`config.mk`:
```
export PLATFORM = asap7
export DESIGN_NAME = pwm_fader_flat
export DESIGN_NICKNAME = d
export VERILOG_FILES = /design/src/rtl/pwm_pkg.sv /design/src/rtl/pwm_fader_if.sv /design/src/rtl/pwm_period_timer.sv /design/src/rtl/pwm_fader.sv /design/src/flat_wrapper.sv
export SDC_FILE = /design/constraint.sdc
export NUM_CORES = 1
export LEC_CHECK = 0
export ABC_AREA = 0
export BUFFER_PORTS_ARGS = -buffer_cell BUFx2_ASAP7_75t_R
export CAP_MARGIN = 20
export CORE_ASPECT_RATIO = 0.6
export CORE_MARGIN = 3
export CORE_UTILIZATION = 61
export CORNER = TC
export DETAILED_ROUTE_END_ITERATION = 12
export GPL_ROUTABILITY_DRIVEN = 0
export GPL_TIMING_DRIVEN = 0
export PLACE_DENSITY_LB_ADDON = 0.3
export SYNTH_ARGS = -nofsm -noshare
export SYNTH_HDL_FRONTEND = slang
export SYNTH_SLANG_ARGS = --single-unit
```
`constraint.sdc`:
```
# times in ps, capacitances in fF
create_clock -name clk -period 570 [get_ports clk]
set_clock_uncertainty 15 [all_clocks]
set_input_delay 85.5 -clock clk [delete_from_list [all_inputs] [get_ports clk]]
set_output_delay 85.5 -clock clk [all_outputs]
set_load 0.5 [all_outputs]
```
`src/rtl/pwm_pkg.sv`:
```
// Shared definitions for the pwm fader slice: default widths and the fader FSM state type.
package pwm_pkg;

  localparam int unsigned PWM_WIDTH     = 8;
  localparam int unsigned PWM_DIV_WIDTH = 16;

  typedef enum logic [0:0] {
    StIdle = 1'b0,
    StRamp = 1'b1
  } fader_state_e;

endpackage

```
`src/rtl/pwm_fader_if.sv`:
```
// Command channel of the pwm fader: target duty, step size and rate divider over valid/ready.
interface pwm_fader_if #(
  parameter int unsigned WIDTH     = pwm_pkg::PWM_WIDTH,
  parameter int unsigned DIV_WIDTH = pwm_pkg::PWM_DIV_WIDTH
);

  logic                 cmd_valid;
  logic                 cmd_ready;
  logic [WIDTH-1:0]     cmd_target;
  logic [WIDTH-1:0]     cmd_step;
  logic [DIV_WIDTH-1:0] cmd_div;

  modport master (
    output cmd_valid, cmd_target, cmd_step, cmd_div,
    input  cmd_ready
  );

  modport slave (
    input  cmd_valid, cmd_target, cmd_step, cmd_div,
    output cmd_ready
  );

endinterface

```
`src/rtl/pwm_period_timer.sv`:
```
// Free-running PWM period counter plus the divider that turns period ends into update ticks.
module pwm_period_timer
  import pwm_pkg::*;
#(
  parameter int unsigned WIDTH     = PWM_WIDTH,
  parameter int unsigned DIV_WIDTH = PWM_DIV_WIDTH
) (
  input  logic                 clk,
  input  logic                 rst,
  input  logic                 clear,
  input  logic [DIV_WIDTH-1:0] div_l,
  output logic                 period_tick,
  output logic                 update_tick
);

  logic [WIDTH-1:0]     pc_q;
  logic [DIV_WIDTH-1:0] div_cnt_q, div_cnt_d;

  assign period_tick = &pc_q;
  assign update_tick = period_tick && (div_cnt_q == div_l);

  // A command accept restarts the divider so the first step waits a full div_l+1 periods.
  always_comb begin
    div_cnt_d = div_cnt_q;
    if (clear) begin
      div_cnt_d = '0;
    end else if (period_tick) begin
      div_cnt_d = (div_cnt_q == div_l) ? '0 : div_cnt_q + 1'b1;
    end
  end

  always_ff @(posedge clk or negedge rst) begin
    if (!rst) begin
      pc_q      <= '0;
      div_cnt_q <= '0;
    end else begin
      pc_q      <= pc_q + 1'b1;
      div_cnt_q <= div_cnt_d;
    end
  end

endmodule

```
`src/rtl/pwm_fader.sv`:
```
// Duty-cycle ramp generator feeding a pwm stage; duty moves one clamped step per update tick,
// and only on the edge that ends a PWM period.
module pwm_fader
  import pwm_pkg::*;
#(
  parameter int unsigned WIDTH     = PWM_WIDTH,
  parameter int unsigned DIV_WIDTH = PWM_DIV_WIDTH
) (
  input  logic             clk,
  input  logic             rst,
  pwm_fader_if.slave       cmd,
  input  logic             abort,
  output logic [WIDTH-1:0] duty,
  output logic             busy,
  output logic             done,
  output logic             period_tick
);

  fader_state_e         state_q, state_d;
  logic [WIDTH-1:0]     duty_q, duty_d;
  logic [WIDTH-1:0]     target_q, target_d;
  logic [WIDTH-1:0]     step_q, step_d;
  logic [DIV_WIDTH-1:0] div_q, div_d;
  logic                 done_q, done_d;
  logic                 accept;
  logic                 update_tick;

  logic [WIDTH:0] duty_x, target_x, step_x, ramp_next;

  pwm_period_timer #(
    .WIDTH     (WIDTH),
    .DIV_WIDTH (DIV_WIDTH)
  ) u_timer (
    .clk         (clk),
    .rst         (rst),
    .clear       (accept),
    .div_l       (div_q),
    .period_tick (period_tick),
    .update_tick (update_tick)
  );

  assign duty_x   = {1'b0, duty_q};
  assign target_x = {1'b0, target_q};
  assign step_x   = {1'b0, step_q};

  // One extra bit keeps the sum and the clamp limit from wrapping, so no overshoot.
  always_comb begin
    ramp_next = target_x;
    if (target_q > duty_q) begin
      if (duty_x + step_x < target_x) begin
        ramp_next = duty_x + step_x;
      end
    end else if (duty_x >= target_x + step_x) begin
      ramp_next = duty_x - step_x;
    end
  end

  always_comb begin
    state_d  = state_q;
    duty_d   = duty_q;
    target_d = target_q;
    step_d   = step_q;
    div_d    = div_q;
    done_d   = 1'b0;
    accept   = 1'b0;
    unique case (state_q)
      StIdle: begin
        if (cmd.cmd_valid) begin
          accept   = 1'b1;
          target_d = cmd.cmd_target;
          step_d   = (cmd.cmd_step == '0) ? {{(WIDTH-1){1'b0}}, 1'b1} : cmd.cmd_step;
          div_d    = cmd.cmd_div;
          if (cmd.cmd_target == duty_q) begin
            done_d = 1'b1;
          end else begin
            state_d = StRamp;
          end
        end
      end
      StRamp: begin
        if (abort) begin
          state_d = StIdle;
        end else if (update_tick) begin
          duty_d = ramp_next[WIDTH-1:0];
          if (ramp_next == target_x) begin
            state_d = StIdle;
            done_d  = 1'b1;
          end
        end
      end
    endcase
  end

  always_ff @(posedge clk or negedge rst) begin
    if (!rst) begin
      state_q  <= StIdle;
      duty_q   <= '0;
      target_q <= '0;
      step_q   <= '0;
      div_q    <= '0;
      done_q   <= 1'b0;
    end else begin
      state_q  <= state_d;
      duty_q   <= duty_d;
      target_q <= target_d;
      step_q   <= step_d;
      div_q    <= div_d;
      done_q   <= done_d;
    end
  end

  assign cmd.cmd_ready = (state_q == StIdle);
  assign duty          = duty_q;
  assign busy          = (state_q == StRamp);
  assign done          = done_q;

endmodule

```
`src/flat_wrapper.sv`:
```
// flat-port wrapper written by rule: the top's interface ports become plain ports
module pwm_fader_flat import pwm_pkg::*;
#(
  parameter int unsigned WIDTH     = PWM_WIDTH,
  parameter int unsigned DIV_WIDTH = PWM_DIV_WIDTH
)
  (clk, rst, abort, duty, busy, done, period_tick, cmd_cmd_valid, cmd_cmd_target, cmd_cmd_step, cmd_cmd_div, cmd_cmd_ready);
  pwm_fader_if #(.WIDTH(WIDTH), .DIV_WIDTH(DIV_WIDTH)) cmd_i ();
  input  logic clk;
  input  logic rst;
  input  logic abort;
  output logic [WIDTH-1:0] duty;
  output logic busy;
  output logic done;
  output logic period_tick;
  input wire logic [$bits(cmd_i.cmd_valid)-1:0] cmd_cmd_valid;
  input wire logic [$bits(cmd_i.cmd_target)-1:0] cmd_cmd_target;
  input wire logic [$bits(cmd_i.cmd_step)-1:0] cmd_cmd_step;
  input wire logic [$bits(cmd_i.cmd_div)-1:0] cmd_cmd_div;
  output wire logic [$bits(cmd_i.cmd_ready)-1:0] cmd_cmd_ready;
  assign cmd_i.cmd_valid = cmd_cmd_valid;
  assign cmd_i.cmd_target = cmd_cmd_target;
  assign cmd_i.cmd_step = cmd_cmd_step;
  assign cmd_i.cmd_div = cmd_cmd_div;
  assign cmd_cmd_ready = cmd_i.cmd_ready;
  pwm_fader #(.WIDTH(WIDTH), .DIV_WIDTH(DIV_WIDTH)) u_core (.clk(clk), .rst(rst), .cmd(cmd_i), .abort(abort), .duty(duty), .busy(busy), .done(done), .period_tick(period_tick));
endmodule
```
# ---- Yosys cells after proc, flatten, opt, wreduce, memory -nomap -nowiden
# Cells that the tools add are included.
dict set report word_totals {
  register_bits 66
  inputBits 36
  output_inout_bits 12
  word_cells 48
}
dict set report op_classes {
  addsub 5
  order_cmp 3
  eq_ne 3
  muxes 21
  n_bitwise 2
  reduce_logical 6
}
# operator count
set ops {}
lappend ops {{16-bit 2-to-1 mux} 3}
lappend ops {{9-bit 2-to-1 mux} 3}
lappend ops {{8-bit by 8-bit adder with 9-bit output} 2}
lappend ops {{16-bit by 1-bit adder with 16-bit output (second input constant)} 1}
lappend ops {{16-bit equality test} 1}
lappend ops {{1-bit 2-to-1 mux} 12}
lappend ops {{9-bit by 8-bit equality test with 1-bit output} 1}
lappend ops {{8-bit by 9-bit >= comparator with 1-bit output} 1}
lappend ops {{9-bit by 8-bit < comparator with 1-bit output} 1}
lappend ops {{8-bit by 8-bit subtractor with 9-bit output} 1}
lappend ops {{8-bit by 1-bit adder with 8-bit output (second input constant)} 1}
lappend ops {{8-bit equality test} 1}
lappend ops {{8-bit greater-than comparator} 1}
lappend ops {{8-bit zero test} 1}
lappend ops {{8-bit 2-to-1 mux} 1}
lappend ops {{8-bit AND reduction} 1}
lappend ops {{1-bit one-hot mux with 2 select lines} 2}
lappend ops {{3-bit AND reduction} 1}
lappend ops {{1-bit inverter} 2}
lappend ops {{2-bit AND reduction} 1}
lappend ops {{2-bit nonzero test} 1}
lappend ops {{1-bit logical AND} 1}

# ---- Depth between registers and ports, before layout
# Gate-level depths: netlist of the first run.
dict set report depth {
  depth_word 9
  depth_mapped 16
  mapped_depth_nobuf 15
}

# ---- Cells and area by module
# From an unflattened synthesis of the first run, not the netlist that was laid out.
dict set report hier_totals {
  hier_cells 577
  area_unflattened_um2 78.717
}
# mod n_inst cells_per_inst area_each_um2 seq_area_each_um2
set modules_own_cells {}
lappend modules_own_cells {pwm_fader 1 421 56.060 15.921}
lappend modules_own_cells {pwm_period_timer 1 156 22.657 9.098}

# ---- Worst setup path after synthesis of the first run
# Ideal clock, no wire load.
dict set report synth_path {
  path_type {flip-flop to flip-flop}
  startpoint {register u_core.duty_q[1], in the netlist u_core.duty[1]}
  endpoint {register u_core.state_q, in the netlist u_core.busy}
  setup_ps 8.3
  arrival_time_ps 516.9
  required_ps 546.7
  setup_slack_ps 29.7
  path_stages_with_launch 15
  path_buffers 1
  synth_period_minus_slack_ps 540.3
  cell_sequence {DFFASRHQNx1 > INVx1 > FAx1 > MAJx2 > AO21x1 > AO21x1 > MAJx2 > MAJx2 > OA211x2 > OA21x2 > BUFx3 > AO22x1 > AO22x1 > OR5x1 > OA21x2}
}
dict set report synth_between {
  elab_chain_len 9
  elab_cells_between_ends 16
  classes_between {2 x add/sub; 3 x order compare; 2 x eq/ne; 9 x mux}
}
# element line
set synth_rtl {}
lappend synth_rtl {{start: declaration} pwm_fader.sv:20} ;# logic [WIDTH-1:0] duty_q, duty_d;
lappend synth_rtl {{start signal: assignment} pwm_fader.sv:104} ;# duty_q <= duty_d;
lappend synth_rtl {{8-bit by 8-bit adder with 9-bit output} {pwm_fader.sv:50, pwm_fader.sv:51}}
lappend synth_rtl {{9-bit by 8-bit < comparator with 1-bit output} pwm_fader.sv:50} ;# if (duty_x + step_x < target_x) begin
lappend synth_rtl {{9-bit 2-to-1 mux} pwm_fader.sv:50}
lappend synth_rtl {{9-bit 2-to-1 mux} pwm_fader.sv:49} ;# if (target_q > duty_q) begin
lappend synth_rtl {{9-bit by 8-bit equality test with 1-bit output} pwm_fader.sv:85} ;# if (ramp_next == target_x) begin
lappend synth_rtl {{1-bit 2-to-1 mux} pwm_fader.sv:85}
lappend synth_rtl {{1-bit 2-to-1 mux} pwm_fader.sv:83} ;# end else if (update_tick) begin
lappend synth_rtl {{1-bit 2-to-1 mux} pwm_fader.sv:81} ;# if (abort) begin
lappend synth_rtl {{1-bit one-hot mux with 2 select lines *} pwm_fader.sv:66} ;# unique case (state_q)
lappend synth_rtl {{via u_core.state_d} pwm_fader.sv:19} ;# fader_state_e state_q, state_d;
lappend synth_rtl {{end signal: assignment} pwm_fader.sv:96} ;# state_q <= StIdle;
lappend synth_rtl {{end signal: assignment} pwm_fader.sv:103} ;# state_q <= state_d;
lappend synth_rtl {{end: declaration} pwm_fader.sv:19}
# The timed path passes the listed nets; every way through them passes the cells marked *.
# A chain may end at the register's enable or synchronous reset.

# ---- Final worst setup path of the first run
dict set report layout_path {
  startpoint {register u_core.duty_q[0], in the netlist u_core.duty[0]}
  endpoint {register u_core.done_q, in the netlist u_core.done}
}
dict set report layout_between {
  elab_chain_len 9
  elab_cells_between_ends 16
  classes_between {2 x add/sub; 3 x order compare; 2 x eq/ne; 9 x mux}
}
# element line
set layout_rtl {}
lappend layout_rtl {{8-bit by 8-bit adder with 9-bit output} {pwm_fader.sv:50, pwm_fader.sv:51}}
lappend layout_rtl {{9-bit by 8-bit < comparator with 1-bit output} pwm_fader.sv:50}
lappend layout_rtl {{9-bit 2-to-1 mux} pwm_fader.sv:50}
lappend layout_rtl {{9-bit 2-to-1 mux} pwm_fader.sv:49}
lappend layout_rtl {{9-bit by 8-bit equality test with 1-bit output} pwm_fader.sv:85}
lappend layout_rtl {{1-bit 2-to-1 mux} pwm_fader.sv:85}
lappend layout_rtl {{1-bit 2-to-1 mux} pwm_fader.sv:83}
lappend layout_rtl {{1-bit 2-to-1 mux} pwm_fader.sv:81}
lappend layout_rtl {{1-bit one-hot mux with 2 select lines *} pwm_fader.sv:66}
lappend layout_rtl {{via u_core.done_d} pwm_fader.sv:24} ;# logic done_q, done_d;
lappend layout_rtl {{end signal: assignment} pwm_fader.sv:108} ;# done_q <= done_d;
lappend layout_rtl {{end: declaration} pwm_fader.sv:24}
# Marks and branches as above.

==> results.md, run 1 <==
* Status: complete, no violations
* Max clock buf depth at 2
* Gate Count Post-Synth at 516
* Leading cell type by number of instances after synthesis: DFFASRHQNx1_ASAP7_75t_R
* TritonCTS buffer count at 9
* Most used flip-flop cell after synthesis: DFFASRHQNx1_ASAP7_75t_R
* Worst VDD drop at 2.56 mV
* Filler Cell Count at 591
* Die ar. at 292 um^2
* Area Growth Syn to Fin at 15.2%
* Final cell count without fillers at 711
* Pin count of the biggest net entering global routing at 67
* Hold_ws at 15.5 ps
* Number of DRC markers after the initial detailed-route iteration at 146
* Via density at 8.01
* Total number of placement rows at 30
* CP dominant cell by count: FAx1_ASAP7_75t_R
* Library cell contributing the largest single delay on the critical path: DFFASRHQNx1_ASAP7_75t_R
* Cell area after layout at 84.4 um^2
* Count of antenna-violating nets left after detailed routing at 0
* R2R Setup Slk at 11 ps
* Global-route wire length before repair at 2740 um
* Clock transition at the register clock pins on the worst setup and hold paths after CTS at 23 ps
* Start-to-end type of the worst setup path: reg2reg
* Maximum fanout count along the critical path at 6
* Commonest cells in the netlist: 66 x DFFASRHQNx1_ASAP7_75t_R, 51 x AO21x1_ASAP7_75t_R, 41 x XOR2x2_ASAP7_75t_R
* Post-DP HPWL at 1410 um
* Data arrival at the endpoint of the critical path at 589 ps
* WP data required at 600 ps
* Vias in the first global route at 5092
* Boundary Pins at 48
* Worst-path cell chain: BUFx2 -> INVx1 -> NOR2x1 -> FAx1 -> FAx1 -> FAx1 -> INVx1 -> FAx1 -> INVx1 -> FAx1 -> FAx1 -> INVx1 -> AO22x2 -> OR3x1 -> AND5x1 -> AO32x1
* Final Routed Wirelength at 1800 um
* Source-to-sink clock delay at the later pin of the worst-skew pair at 64 ps
* Kind of path behind the tightest hold check: in2async
* Fraction of registers with async set/reset at 100%
* Worst Path Buf+Inv at 5
* Number of library cell types mapped by synthesis at 40
* Element type at the critical path start: flip-flop
* Share of cells above drive strength 1 at 37.5%
* Vias after detailed routing at 5692
* Pin slew with the least headroom to its limit at 89.3 ps
* Period Utilization, post-route at 98.1%
* Number of clock sinks at 66
* Main area contributors after synthesis: DFFASRHQNx1_ASAP7_75t_R 34%, XOR2x2_ASAP7_75t_R 9.0%, AO21x1_ASAP7_75t_R 6.1%
* H-tree level count at 3
* Area share of the largest cell type after synthesis at 34.2%
* RSZ-0062 raised after global routing: yes
* Post-synthesis cell type with the largest combined area: DFFASRHQNx1_ASAP7_75t_R
* Core area at 114 um^2
* Tot GR Track Use at 7.30%
* Cell area after synthesis at 73.3 um^2
* Port Buffer Count at 47
* Share of synthesized area occupied by flip-flops and latches at 34.2%
* Synthesis warning total at 1
* Die Ht at 14.5 um
* Cell family contributing the most delay on the critical path: adder cells
* Die Width at 20.1 um
* Final net count at 690
* Max Clk Rate at 1790 MHz
* Detailed-route wire length per cell at 2.54 um
* Number of iterations in the first detailed-routing pass at 4
* Number of cells on the worst reg-to-reg path at 16
* Critical path capture point type: flip-flop
* Final hold violation count at 0
* Max Transition Viols Final at 0
* Max-slew headroom at the worst pin at 72.1%
* Reported max-cap violation count at 0
* Area of all sequential standard cells at 25.0 um^2
* Fin crit period at 559 ps
* Number of failing setup endpoints in the final timing report at 0
* Cell Count Post-Placement at 688
* Placed cell area at 81.3 um^2
* Synthesized area per cell at 0.142 um^2
* End of the worst register-to-register path: u_core.done
* Crit path largest cell delay at 57 ps
* Number of synthesized register bits at 66
* Startpoint of the worst-slack reg-to-reg timing path: u_core.duty[0]
* Pwr per Cell Area at 7210 mW/mm^2
* CTS Root Buffer Type: BUFx4_ASAP7_75t_R
* Initial core utilization at 64.2%
* Total congestion overflow at 0
* Antenna diode count at 0
* Area of the multi-input gates at 43.8 um^2
* Pleak at 59.2 nW
* DRC viols at 0
* TritonCTS clock tree: built
==> metrics by stage <==
step           util, %  worst slack [ps]  setup TNS, ps  power [mW]
3_5_place_dp      71.2             -17.4          -33.8       0.485
6_report          73.9              10.9              0       0.608
4_1_cts           73.1              5.78              0       0.596
3_3_place_gp      71.2             -8.39          -14.8       0.479
2_1_floorplan        -              29.7              0       0.439
5_1_grt           73.9             -10.0          -10.0       0.625
==> cell usage in the layout (no fill, tap or decap), drive strengths merged, types with 14 or more instances in the layout <==
cell | netlist | final
XNOR2 | 17 | 17
BUF | 36 | 104
AO21 | 51 | 51
OR4 | 14 | 14
AND3 | 29 | 29
TIEHI | 1 | 66
OA21 | 14 | 14
DFFASRHQN | 66 | 66
NAND2 | 29 | 29
AND2 | 19 | 19
XOR2 | 41 | 41
OR3 | 18 | 18
INV | 34 | 36
NOR2 | 31 | 31
==> registers in the layout, indices dropped and copies added (netlist names) <==
| signal | cells |
|---|---|
| u_core.busy | 1 |
| u_core.div_q | 16 |
| u_core.done | 1 |
| u_core.duty | 8 |
| u_core.step_q | 8 |
| u_core.target_q | 8 |
| u_core.u_timer.div_cnt_q | 16 |
| u_core.u_timer.pc_q | 8 |
==> worst max path at each step <==
| stage | start | to | depth (start not counted) |
|---|---|---|---|
| floorplan | u_core.duty[1] | u_core.busy | 14 |
| global placement | u_core.duty[1] | u_core.done | 14 |
| detailed placement | u_core.duty[1] | u_core.done | 14 |
| CTS | u_core.step_q[1] | u_core.busy | 14 |
| global route | u_core.duty[0] | u_core.done | 16 |
| finish | u_core.duty[0] | u_core.done | 16 |
==> cell type report <==
cell class,instances,area share (%)
tie,66,3.42
multi-input combinational,379,51.9
sequential,66,29.7
inverter,34,1.78
clock inverter,2,0.207
buffer,36,3.49
timing repair buffer,54,5.39
tap,60,2.07
clock buffer,14,2.11
==> repair_timing <==
action                                  in CTS  in global routing
pin swaps                                    1                  3
setup buffers                                2                  2
endpoints found under the setup margin       2                  2
resized for setup                            1                  1
endpoints found under the hold margin        0                  7
hold buffers                                 0                  1
==> cell families (layout without fill, tap and decap cells) <==
kind of cell,Yosys count,count (layout),synth area share [%]
DFF,66,66,34.2
AOI/OAI and AO/OA,136,136,21.9
adders and majority gates,19,19,4.20
other,1,66,0.0597
xor gates and xnor gates,58,58,12.8
buffers and inverters,70,140,6.05
and+or+nand+nor,166,166,20.9
==> report_power, final <==
part | switching (mW) | total, mW | internal [mW]
registers | 0.0133 | 0.134 | 0.120
logic | 0.186 | 0.363 | 0.177
clock network | 0.0520 | 0.111 | 0.0594
total | 0.251 | 0.608 | 0.357
==> metal layers <==
metal	share of wire, %	wire length, um	vias up	global-route usage [%]
M1	-	-	1980	-
M2	35	624	3077	17.8
M3	42	750	577	12.4
M4	20	363	56	3.68
M5	3.6	65	2	1.93
M6	0.055	1	0	0
M7	0	0	-	0
(Power assumes the default switching activity.)
==> run 2: changes to the inputs <==
--- a/config.mk
+++ b/config.mk
@@ -10,7 +10,7 @@
 export CAP_MARGIN = 20
 export CORE_ASPECT_RATIO = 0.6
 export CORE_MARGIN = 3
-export CORE_UTILIZATION = 61
+export CORE_UTILIZATION = 45
 export CORNER = TC
 export DETAILED_ROUTE_END_ITERATION = 12
 export GPL_ROUTABILITY_DRIVEN = 0
==> constraint.sdc (replaced) <==
# times in ps, capacitances in fF
create_clock -name clk -period 700 [get_ports clk]
set_clock_uncertainty 15 [all_clocks]
set_input_delay 0 -clock clk [delete_from_list [all_inputs] [get_ports clk]]
set_output_delay 0 -clock clk [all_outputs]
set_load 0.5 [all_outputs]
==> run 2 against run 1 <==
Sequential share of layout area decreased by 2.7 points. Largest cell class unchanged. Combinational power decreased by 15%. Die area increased by 22%. Fmax decreased by 9.8%. Clock power decreased by 21%. Hold slack got worse by 13 ps. Clock-buffer cell count decreased by 2. Sequential power decreased by 19%. Core utilization decreased by 14 points. Critical path depth decreased by 1.
==> results.md, run 2 (synthesis gave the netlist of run 1 again) <==
* Post-route total power at 507 uW (was 608 uW)
* Kind of path behind the tightest hold check: in2reg (was in2async)
* Setup Slack @ Placement at 111 ps (was -17.4 ps)
* Number of clock sinks at 66 (unchanged)
* Core occupancy in the finished layout at 59.9% (was 73.9%)
* Filler Cell Count at 773 (was 591)
* Max clock buf depth at 2 (unchanged)
* Data arrival at the endpoint of the critical path at 665 ps (was 589 ps)
* Area of the multi-input gates at 43.8 um^2 (about the same)
* WHS Path Cells at 5
* Registers with the highest flip-flop counts: u_core.div_q: 16 flops, u_core.u_timer.div_cnt_q: 16 flops (unchanged)
* Number of cells on the worst reg-to-reg path at 15 (was 16)
* Pin slew with the least headroom to its limit at 307 ps (was 89.3 ps)
* Pin count of the biggest net entering global routing at 65 (was 67)
* Reported max-cap violation count at 0 (unchanged)
* Tot GR Track Use at 6.50% (was 7.30%)
* TritonCTS buffer count at 9 (unchanged)
* Hold_ws at 2.35 ps (was 15.5 ps)
* Core area at 155 um^2 (was 114 um^2)
* Most frequent standard cell in the layout excluding fill and tap cells: BUFx2_ASAP7_75t_R (unchanged)
* R2R Setup Slk at 80 ps (was 11 ps)
* Total congestion overflow at 0 (unchanged)
* Post-DP HPWL at 1460 um (was 1410 um)
* Pleak at 66.5 nW (was 59.2 nW)
* Global-route wire length before repair at 2950 um (was 2740 um)
* Number of DRC markers after the initial detailed-route iteration at 165 (was 146)
* WP data required at 745 ps (was 600 ps)
* Total Neg Setup Slack at 0 ps (unchanged)
* Share of cells above drive strength 1 at 47.2% (was 37.5%)
* Crit path largest cell delay at 94 ps (was 57 ps)
* Total number of placement rows at 35 (was 30)
* Status: complete, no violations (unchanged)
* Area Growth Syn to Fin at 26.9% (was 15.2%)
* Start-to-end type of the worst setup path: reg2reg (unchanged)
* Max Clk Rate at 1610 MHz (was 1790 MHz)
* Pwr per Cell Area at 5450 mW/mm^2 (was 7210 mW/mm^2)
* H-tree level count at 3 (unchanged)
* Die Ht at 15.9 um (was 14.5 um)
* Top library cells by usage in the layout, fill and taps aside: 203 x BUFx2_ASAP7_75t_R, 66 x DFFASRHQNx1_ASAP7_75t_R, 66 x TIEHIx1_ASAP7_75t_R, 51 x AO21x1_ASAP7_75t_R, 41 x XOR2x2_ASAP7_75t_R (was 75 x BUFx2_ASAP7_75t_R, 66 x DFFASRHQNx1_ASAP7_75t_R, 66 x TIEHIx1_ASAP7_75t_R, 51 x AO21x1_ASAP7_75t_R, 41 x XOR2x2_ASAP7_75t_R)
* Max Transition Viols Final at 0 (unchanged)
* Cell Count Post-Placement at 698 (was 688)
* Final cell count without fillers at 844 (was 711)
* Count of antenna-violating nets left after detailed routing at 0 (unchanged)
* Final net count at 813 (was 690)
* Start point of the worst hold path: cmd_cmd_valid
* Antenna diode count at 0 (unchanged)
* Post-CTS setup-driven buffer insertion count at 0 (was 2)
* Library cell contributing the largest single delay on the critical path: DFFASRHQNx1_ASAP7_75t_R (unchanged)
* RSZ-0062 raised after global routing: no (was yes)
* Vias after detailed routing at 6163 (was 5692)
* Detailed-route wire length per cell at 2.31 um (was 2.54 um)
* DRC viols at 0 (unchanged)
* Placed cell area at 81.6 um^2 (was 81.3 um^2)
* Number of failing setup endpoints in the final timing report at 0 (unchanged)
* Startpoint of the worst-slack reg-to-reg timing path: u_core.duty[1] (was u_core.duty[0])
* Worst VDD drop at 2.10 mV (was 2.56 mV)
* End of the worst register-to-register path: u_core.busy (was u_core.done)
* Final worst slack at 80.4 ps (was 10.9 ps)
* Via density at 7.30 (was 8.01)
* Boundary Pins at 48 (unchanged)
* Worst-path cell chain: INVx1 -> FAx1 -> INVx1 -> AOI21x1 -> AOI22x1 -> MAJx2 -> OAI22x1 -> OA21x2 -> OA21x2 -> BUFx3 -> AO22x1 -> AO22x1 -> OR5x1 -> OA21x2 -> BUFx2 (was BUFx2 -> INVx1 -> NOR2x1 -> FAx1 -> FAx1 -> FAx1 -> INVx1 -> FAx1 -> INVx1 -> FAx1 -> FAx1 -> INVx1 -> AO22x2 -> OR3x1 -> AND5x1 -> AO32x1)
* CTS Root Buffer Type: BUFx4_ASAP7_75t_R (unchanged)
* Port Buffer Count at 47 (unchanged)
* Clock transition at the register clock pins on the worst setup and hold paths after CTS at 25 ps (was 23 ps)
* M3 WL post-DR at 793 um (was 750 um)
* Source-to-sink clock delay at the later pin of the worst-skew pair at 65 ps (was 64 ps)
* Wire length the detailed router placed on M2 at 751 um (was 624 um)
* Maximum fanout count along the critical path at 10 (was 6)
* Area of all sequential standard cells at 25.0 um^2 (unchanged)
* Worst Path Buf+Inv at 4 (was 5)
* Period Utilization, post-route at 88.5% (was 98.1%)
* Final hold violation count at 0 (unchanged)
* Number of hold-repair buffers added at the cts stage at 130 (was 0)
* Fin crit period at 620 ps (was 559 ps)
* CP dominant cell by count: OA21x2_ASAP7_75t_R (was FAx1_ASAP7_75t_R)
* Vias in the first global route at 5489 (was 5092)
* Hold endpoint: u_core.u_timer.div_cnt_q[3]
* Initial core utilization at 47.2% (was 64.2%)
* Critical path capture point type: flip-flop (unchanged)
* Number of iterations in the first detailed-routing pass at 4 (unchanged)
* Cell area after layout at 92.9 um^2 (was 84.4 um^2)
* Cell family contributing the most delay on the critical path: compound AO/OA/AOI/OAI gates (was adder cells)
* Max-slew headroom at the worst pin at 4.19% (was 72.1%)
* Element type at the critical path start: flip-flop (unchanged)
* M4 WL at 336 um (was 363 um)
* Die Width at 22.5 um (was 20.1 um)
* Post-CTS resize count at 0 (was 1)
* TritonCTS clock tree: built (unchanged)
* Final Routed Wirelength at 1950 um (was 1800 um)
* Die ar. at 357 um^2 (was 292 um^2)
## run 2: cell types whose count changed in the layout (fill, tap and decap cells not counted)
cell	previous run	this run
BUFx2_ASAP7_75t_R	75	203
BUFx3_ASAP7_75t_R	10	7
BUFx8_ASAP7_75t_R	1	0
AO22x1_ASAP7_75t_R	7	8
BUFx16f_ASAP7_75t_R	2	0
INVx5_ASAP7_75t_R	0	1
AO22x2_ASAP7_75t_R	2	1
INVx2_ASAP7_75t_R	1	0
BUFx6f_ASAP7_75t_R	4	3
INVx4_ASAP7_75t_R	2	3
INVx1_ASAP7_75t_R	33	34
## run 2: worst min-delay path, cell delays in order
cell	delay [ps]
BUFx2_ASAP7_75t_R	13
BUFx2_ASAP7_75t_R	17
NAND2x1_ASAP7_75t_R	10
AO21x1_ASAP7_75t_R	34
AND3x1_ASAP7_75t_R	22
## run 2: layer usage
layer | part of all wire (%) | GRT usage [%] | vias to the layer above
M7 | 0 | 0 | -
M6 | 0 | 0 | 0
M5 | 3.3 | 1.66 | 2
M4 | 17 | 2.98 | 47
M3 | 41 | 10.9 | 521
M2 | 39 | 16.3 | 3366
M1 | - | - | 2227
## run 2: worst max-delay path by stage
stage                  end  depth (start not counted)      startpoint  slack [ps]
3_3_place_gp   u_core.busy                         14  u_core.duty[1]         117
6_report       u_core.busy                         15  u_core.duty[1]          80
3_5_place_dp   u_core.done                         14  u_core.duty[1]         111
5_1_grt        u_core.busy                         15  u_core.duty[1]          66
4_1_cts        u_core.busy                         15  u_core.duty[1]          93
2_1_floorplan  u_core.busy                         14  u_core.duty[1]         160
## run 2: final cells by class
class | count | share of cell area (%)
multi-input combinational | 379 | 47.1
sequential | 66 | 26.9
timing repair buffer | 177 | 13.9
buffer | 36 | 3.17
tie | 66 | 3.11
tap | 70 | 2.20
clock buffer | 12 | 1.65
inverter | 34 | 1.60
clock inverter | 4 | 0.392
## run 2: power breakdown
group,internal [mW],switching [mW]
clock network,0.0438,0.0444
logic,0.155,0.154
registers,0.0981,0.0113
total,0.297,0.210
==> run 3: changes to the inputs <==
--- a/config.mk
+++ b/config.mk
@@ -9,7 +9,6 @@
 export BUFFER_PORTS_ARGS = -buffer_cell BUFx2_ASAP7_75t_R
 export CAP_MARGIN = 20
 export CORE_ASPECT_RATIO = 0.6
-export CORE_MARGIN = 3
 export CORE_UTILIZATION = 45
 export CORNER = TC
 export DETAILED_ROUTE_END_ITERATION = 12
==> run 3 against run 2 <==
Total power is 1.8% lower. Combinational power hardly changed. Wire length is 3.4% lower. Register-to-register slack worse by 13 ps. Non-clock buffer count is 3 higher. Hold slack better by 1.8 ps. Largest power group unchanged.
==> results.md, run 3 (synthesis gave the netlist of run 1 again) <==
* Max Transition Viols Final at 0 (unchanged)
* Start-to-end type of the worst setup path: reg2reg (unchanged)
* Pin slew with the least headroom to its limit at 281 ps (was 307 ps)
* Top library cells by usage in the layout, fill and taps aside: 207 x BUFx2_ASAP7_75t_R, 66 x DFFASRHQNx1_ASAP7_75t_R, 66 x TIEHIx1_ASAP7_75t_R, 51 x AO21x1_ASAP7_75t_R, 41 x XOR2x2_ASAP7_75t_R (was 203 x BUFx2_ASAP7_75t_R, 66 x DFFASRHQNx1_ASAP7_75t_R, 66 x TIEHIx1_ASAP7_75t_R, 51 x AO21x1_ASAP7_75t_R, 41 x XOR2x2_ASAP7_75t_R)
* Via density at 7.31 (was 7.30)
* Vias in the first global route at 5504 (was 5489)
* H-tree level count at 3 (unchanged)
* Source-to-sink clock delay at the later pin of the worst-skew pair at 66 ps (was 65 ps)
* Data arrival at the endpoint of the critical path at 679 ps (was 665 ps)
* Number of failing setup endpoints in the final timing report at 0 (unchanged)
* Number of DRC markers after the initial detailed-route iteration at 145 (was 165)
* Max Clk Rate at 1580 MHz (was 1610 MHz)
* Fin crit period at 632 ps (was 620 ps)
* Die Width at 18.5 um (was 22.5 um)
* Core area at 160 um^2 (was 155 um^2)
* Share of cells above drive strength 1 at 47.4% (was 47.2%)
* Die Ht at 11.9 um (was 15.9 um)
* Wire length the detailed router placed on M2 at 783 um (was 751 um)
* Number of cells on the worst reg-to-reg path at 15 (unchanged)
* RSZ-0062 raised after global routing: no (unchanged)
* Die ar. at 219 um^2 (was 357 um^2)
* CTS Root Buffer Type: BUFx4_ASAP7_75t_R (unchanged)
* Final hold violation count at 0 (unchanged)
* Total Neg Setup Slack at 0 ps (unchanged)
* Count of antenna-violating nets left after detailed routing at 0 (unchanged)
* WP data required at 747 ps (was 745 ps)
* Period Utilization, post-route at 90.3% (was 88.5%)
* Clock transition at the register clock pins on the worst setup and hold paths after CTS at 27 ps (was 25 ps)
* Port Buffer Count at 47 (unchanged)
* Final Routed Wirelength at 1880 um (was 1950 um)
* Detailed-route wire length per cell at 2.22 um (was 2.31 um)
* Antenna diode count at 0 (unchanged)
* Pleak at 66.3 nW (was 66.5 nW)
* Number of clock sinks at 66 (unchanged)
* Maximum fanout count along the critical path at 10 (unchanged)
* Total congestion overflow at 0 (unchanged)
* TritonCTS clock tree: built (unchanged)
* Initial core utilization at 45.9% (was 47.2%)
* Status: complete, no violations (unchanged)
* Pin count of the biggest net entering global routing at 58 (was 65)
* Number of iterations in the first detailed-routing pass at 4 (unchanged)
* Post-DP HPWL at 1360 um (was 1460 um)
* WHS Path Cells at 6 (was 5)
* Element type at the critical path start: flip-flop (unchanged)
* Post-CTS setup-driven buffer insertion count at 0 (unchanged)
* Boundary Pins at 48 (unchanged)
* Critical path capture point type: flip-flop (unchanged)
* Post-route total power at 497 uW (was 507 uW)
* Area Growth Syn to Fin at 26.9% (about the same)
* Registers with the highest flip-flop counts: u_core.div_q: 16 flops, u_core.u_timer.div_cnt_q: 16 flops (unchanged)
* Pwr per Cell Area at 5350 mW/mm^2 (was 5450 mW/mm^2)
* M4 WL at 269 um (was 336 um)
* Max-slew headroom at the worst pin at 12.2% (was 4.19%)
* Filler Cell Count at 805 (was 773)
* Total number of placement rows at 36 (was 35)
* Kind of path behind the tightest hold check: in2reg (unchanged)
* Worst VDD drop at 2.18 mV (was 2.10 mV)
* DRC viols at 0 (unchanged)
* TritonCTS buffer count at 9 (unchanged)
* Tot GR Track Use at 10.5% (was 6.50%)
* Global-route wire length before repair at 2870 um (was 2950 um)
* M3 WL post-DR at 778 um (was 793 um)
* Reported max-cap violation count at 0 (unchanged)
* Vias after detailed routing at 6204 (was 6163)
* Final net count at 816 (was 813)
* Max clock buf depth at 2 (unchanged)
* Most frequent standard cell in the layout excluding fill and tap cells: BUFx2_ASAP7_75t_R (unchanged)
## run 3: cell types whose count changed in the layout (fill, tap and decap cells not counted), sizes merged
cell	previous run	this run
BUF	225	227
INV	38	39
## run 3: final timing paths
path	from	end	slack (ps)
setup / recovery	u_core.duty[1]	u_core.busy	68
hold / removal	cmd_cmd_div[10]	u_core.div_q[10]	4
setup reg to reg	u_core.duty[1]	u_core.busy	68
hold reg to reg	u_core.u_timer.pc_q[0]	u_core.u_timer.pc_q[0]	48
max in group asynchronous	rst	u_core.target_q[4]	549
min in group asynchronous	rst	u_core.div_q[5]	13
## run 3: what timing repair did
item	4_1_cts	5_1_grt
resized for setup	0	0
hold buffers	132	1
endpoints found under the hold margin	109	2
## run 3: power breakdown
part	internal [mW]	leakage, nW	switching [mW]
Clock	0.0342	1.99	0.0457
Sequential	0.0981	10.9	0.0122
Combinational	0.155	53.4	0.152
Total	0.288	66.3	0.210
## run 3: through the flow
stage               std cells  worst slack, ps  area, um^2  utilization, %  hold slack, ps
floorplan                 581              160        76.1               -           -36.2
global placement          700              112        81.6            51.2            9.63
detailed placement        700              110        81.6            51.2            9.93
CTS                       848             87.8        92.9            58.2            3.06
global route              849             57.8        93.0            58.3            3.70
finish                    849             67.9        93.0            58.3            4.13
## run 3: per-layer routing
layer / GRT usage (%) / share of wire (%) / vias to the layer above
M3: 18.3 / 41 / 486
M6: 0.337 / 0.43 / 2
M4: 3.13 / 14 / 51
M5: 2.11 / 2.2 / 4
M1: - / - / 2233
M2: 28.0 / 42 / 3428
M7: 0.0810 / 0.053 / -
## run 3: critical path, cell delays in order (launching register included)
cell and delay [ps]:
DFFASRHQNx1_ASAP7_75t_R 98, INVx1_ASAP7_75t_R 49, FAx1_ASAP7_75t_R 103, INVx1_ASAP7_75t_R 42, AOI21x1_ASAP7_75t_R 17, AOI22x1_ASAP7_75t_R 17, MAJx2_ASAP7_75t_R 30, OAI22x1_ASAP7_75t_R 11
OA21x2_ASAP7_75t_R 24, OA21x2_ASAP7_75t_R 31, BUFx3_ASAP7_75t_R 31, AO22x1_ASAP7_75t_R 38, AO22x1_ASAP7_75t_R 29, OR5x1_ASAP7_75t_R 46, OA21x2_ASAP7_75t_R 25, BUFx2_ASAP7_75t_R 18
## run 3: final cells by class
type                    count  area (um^2)  area share, %
plain buffers              36         2.95           3.17
clock buffers              11         1.20           1.29
clock inverters             5        0.452          0.486
inverters                  34         1.49           1.60
multi-input cells         379         43.8           47.1
flip-flops and latches     66         25.0           26.9
well taps                  72         2.10           2.26
tie cells                  66         2.89           3.11
repair buffers            180         13.1           14.1
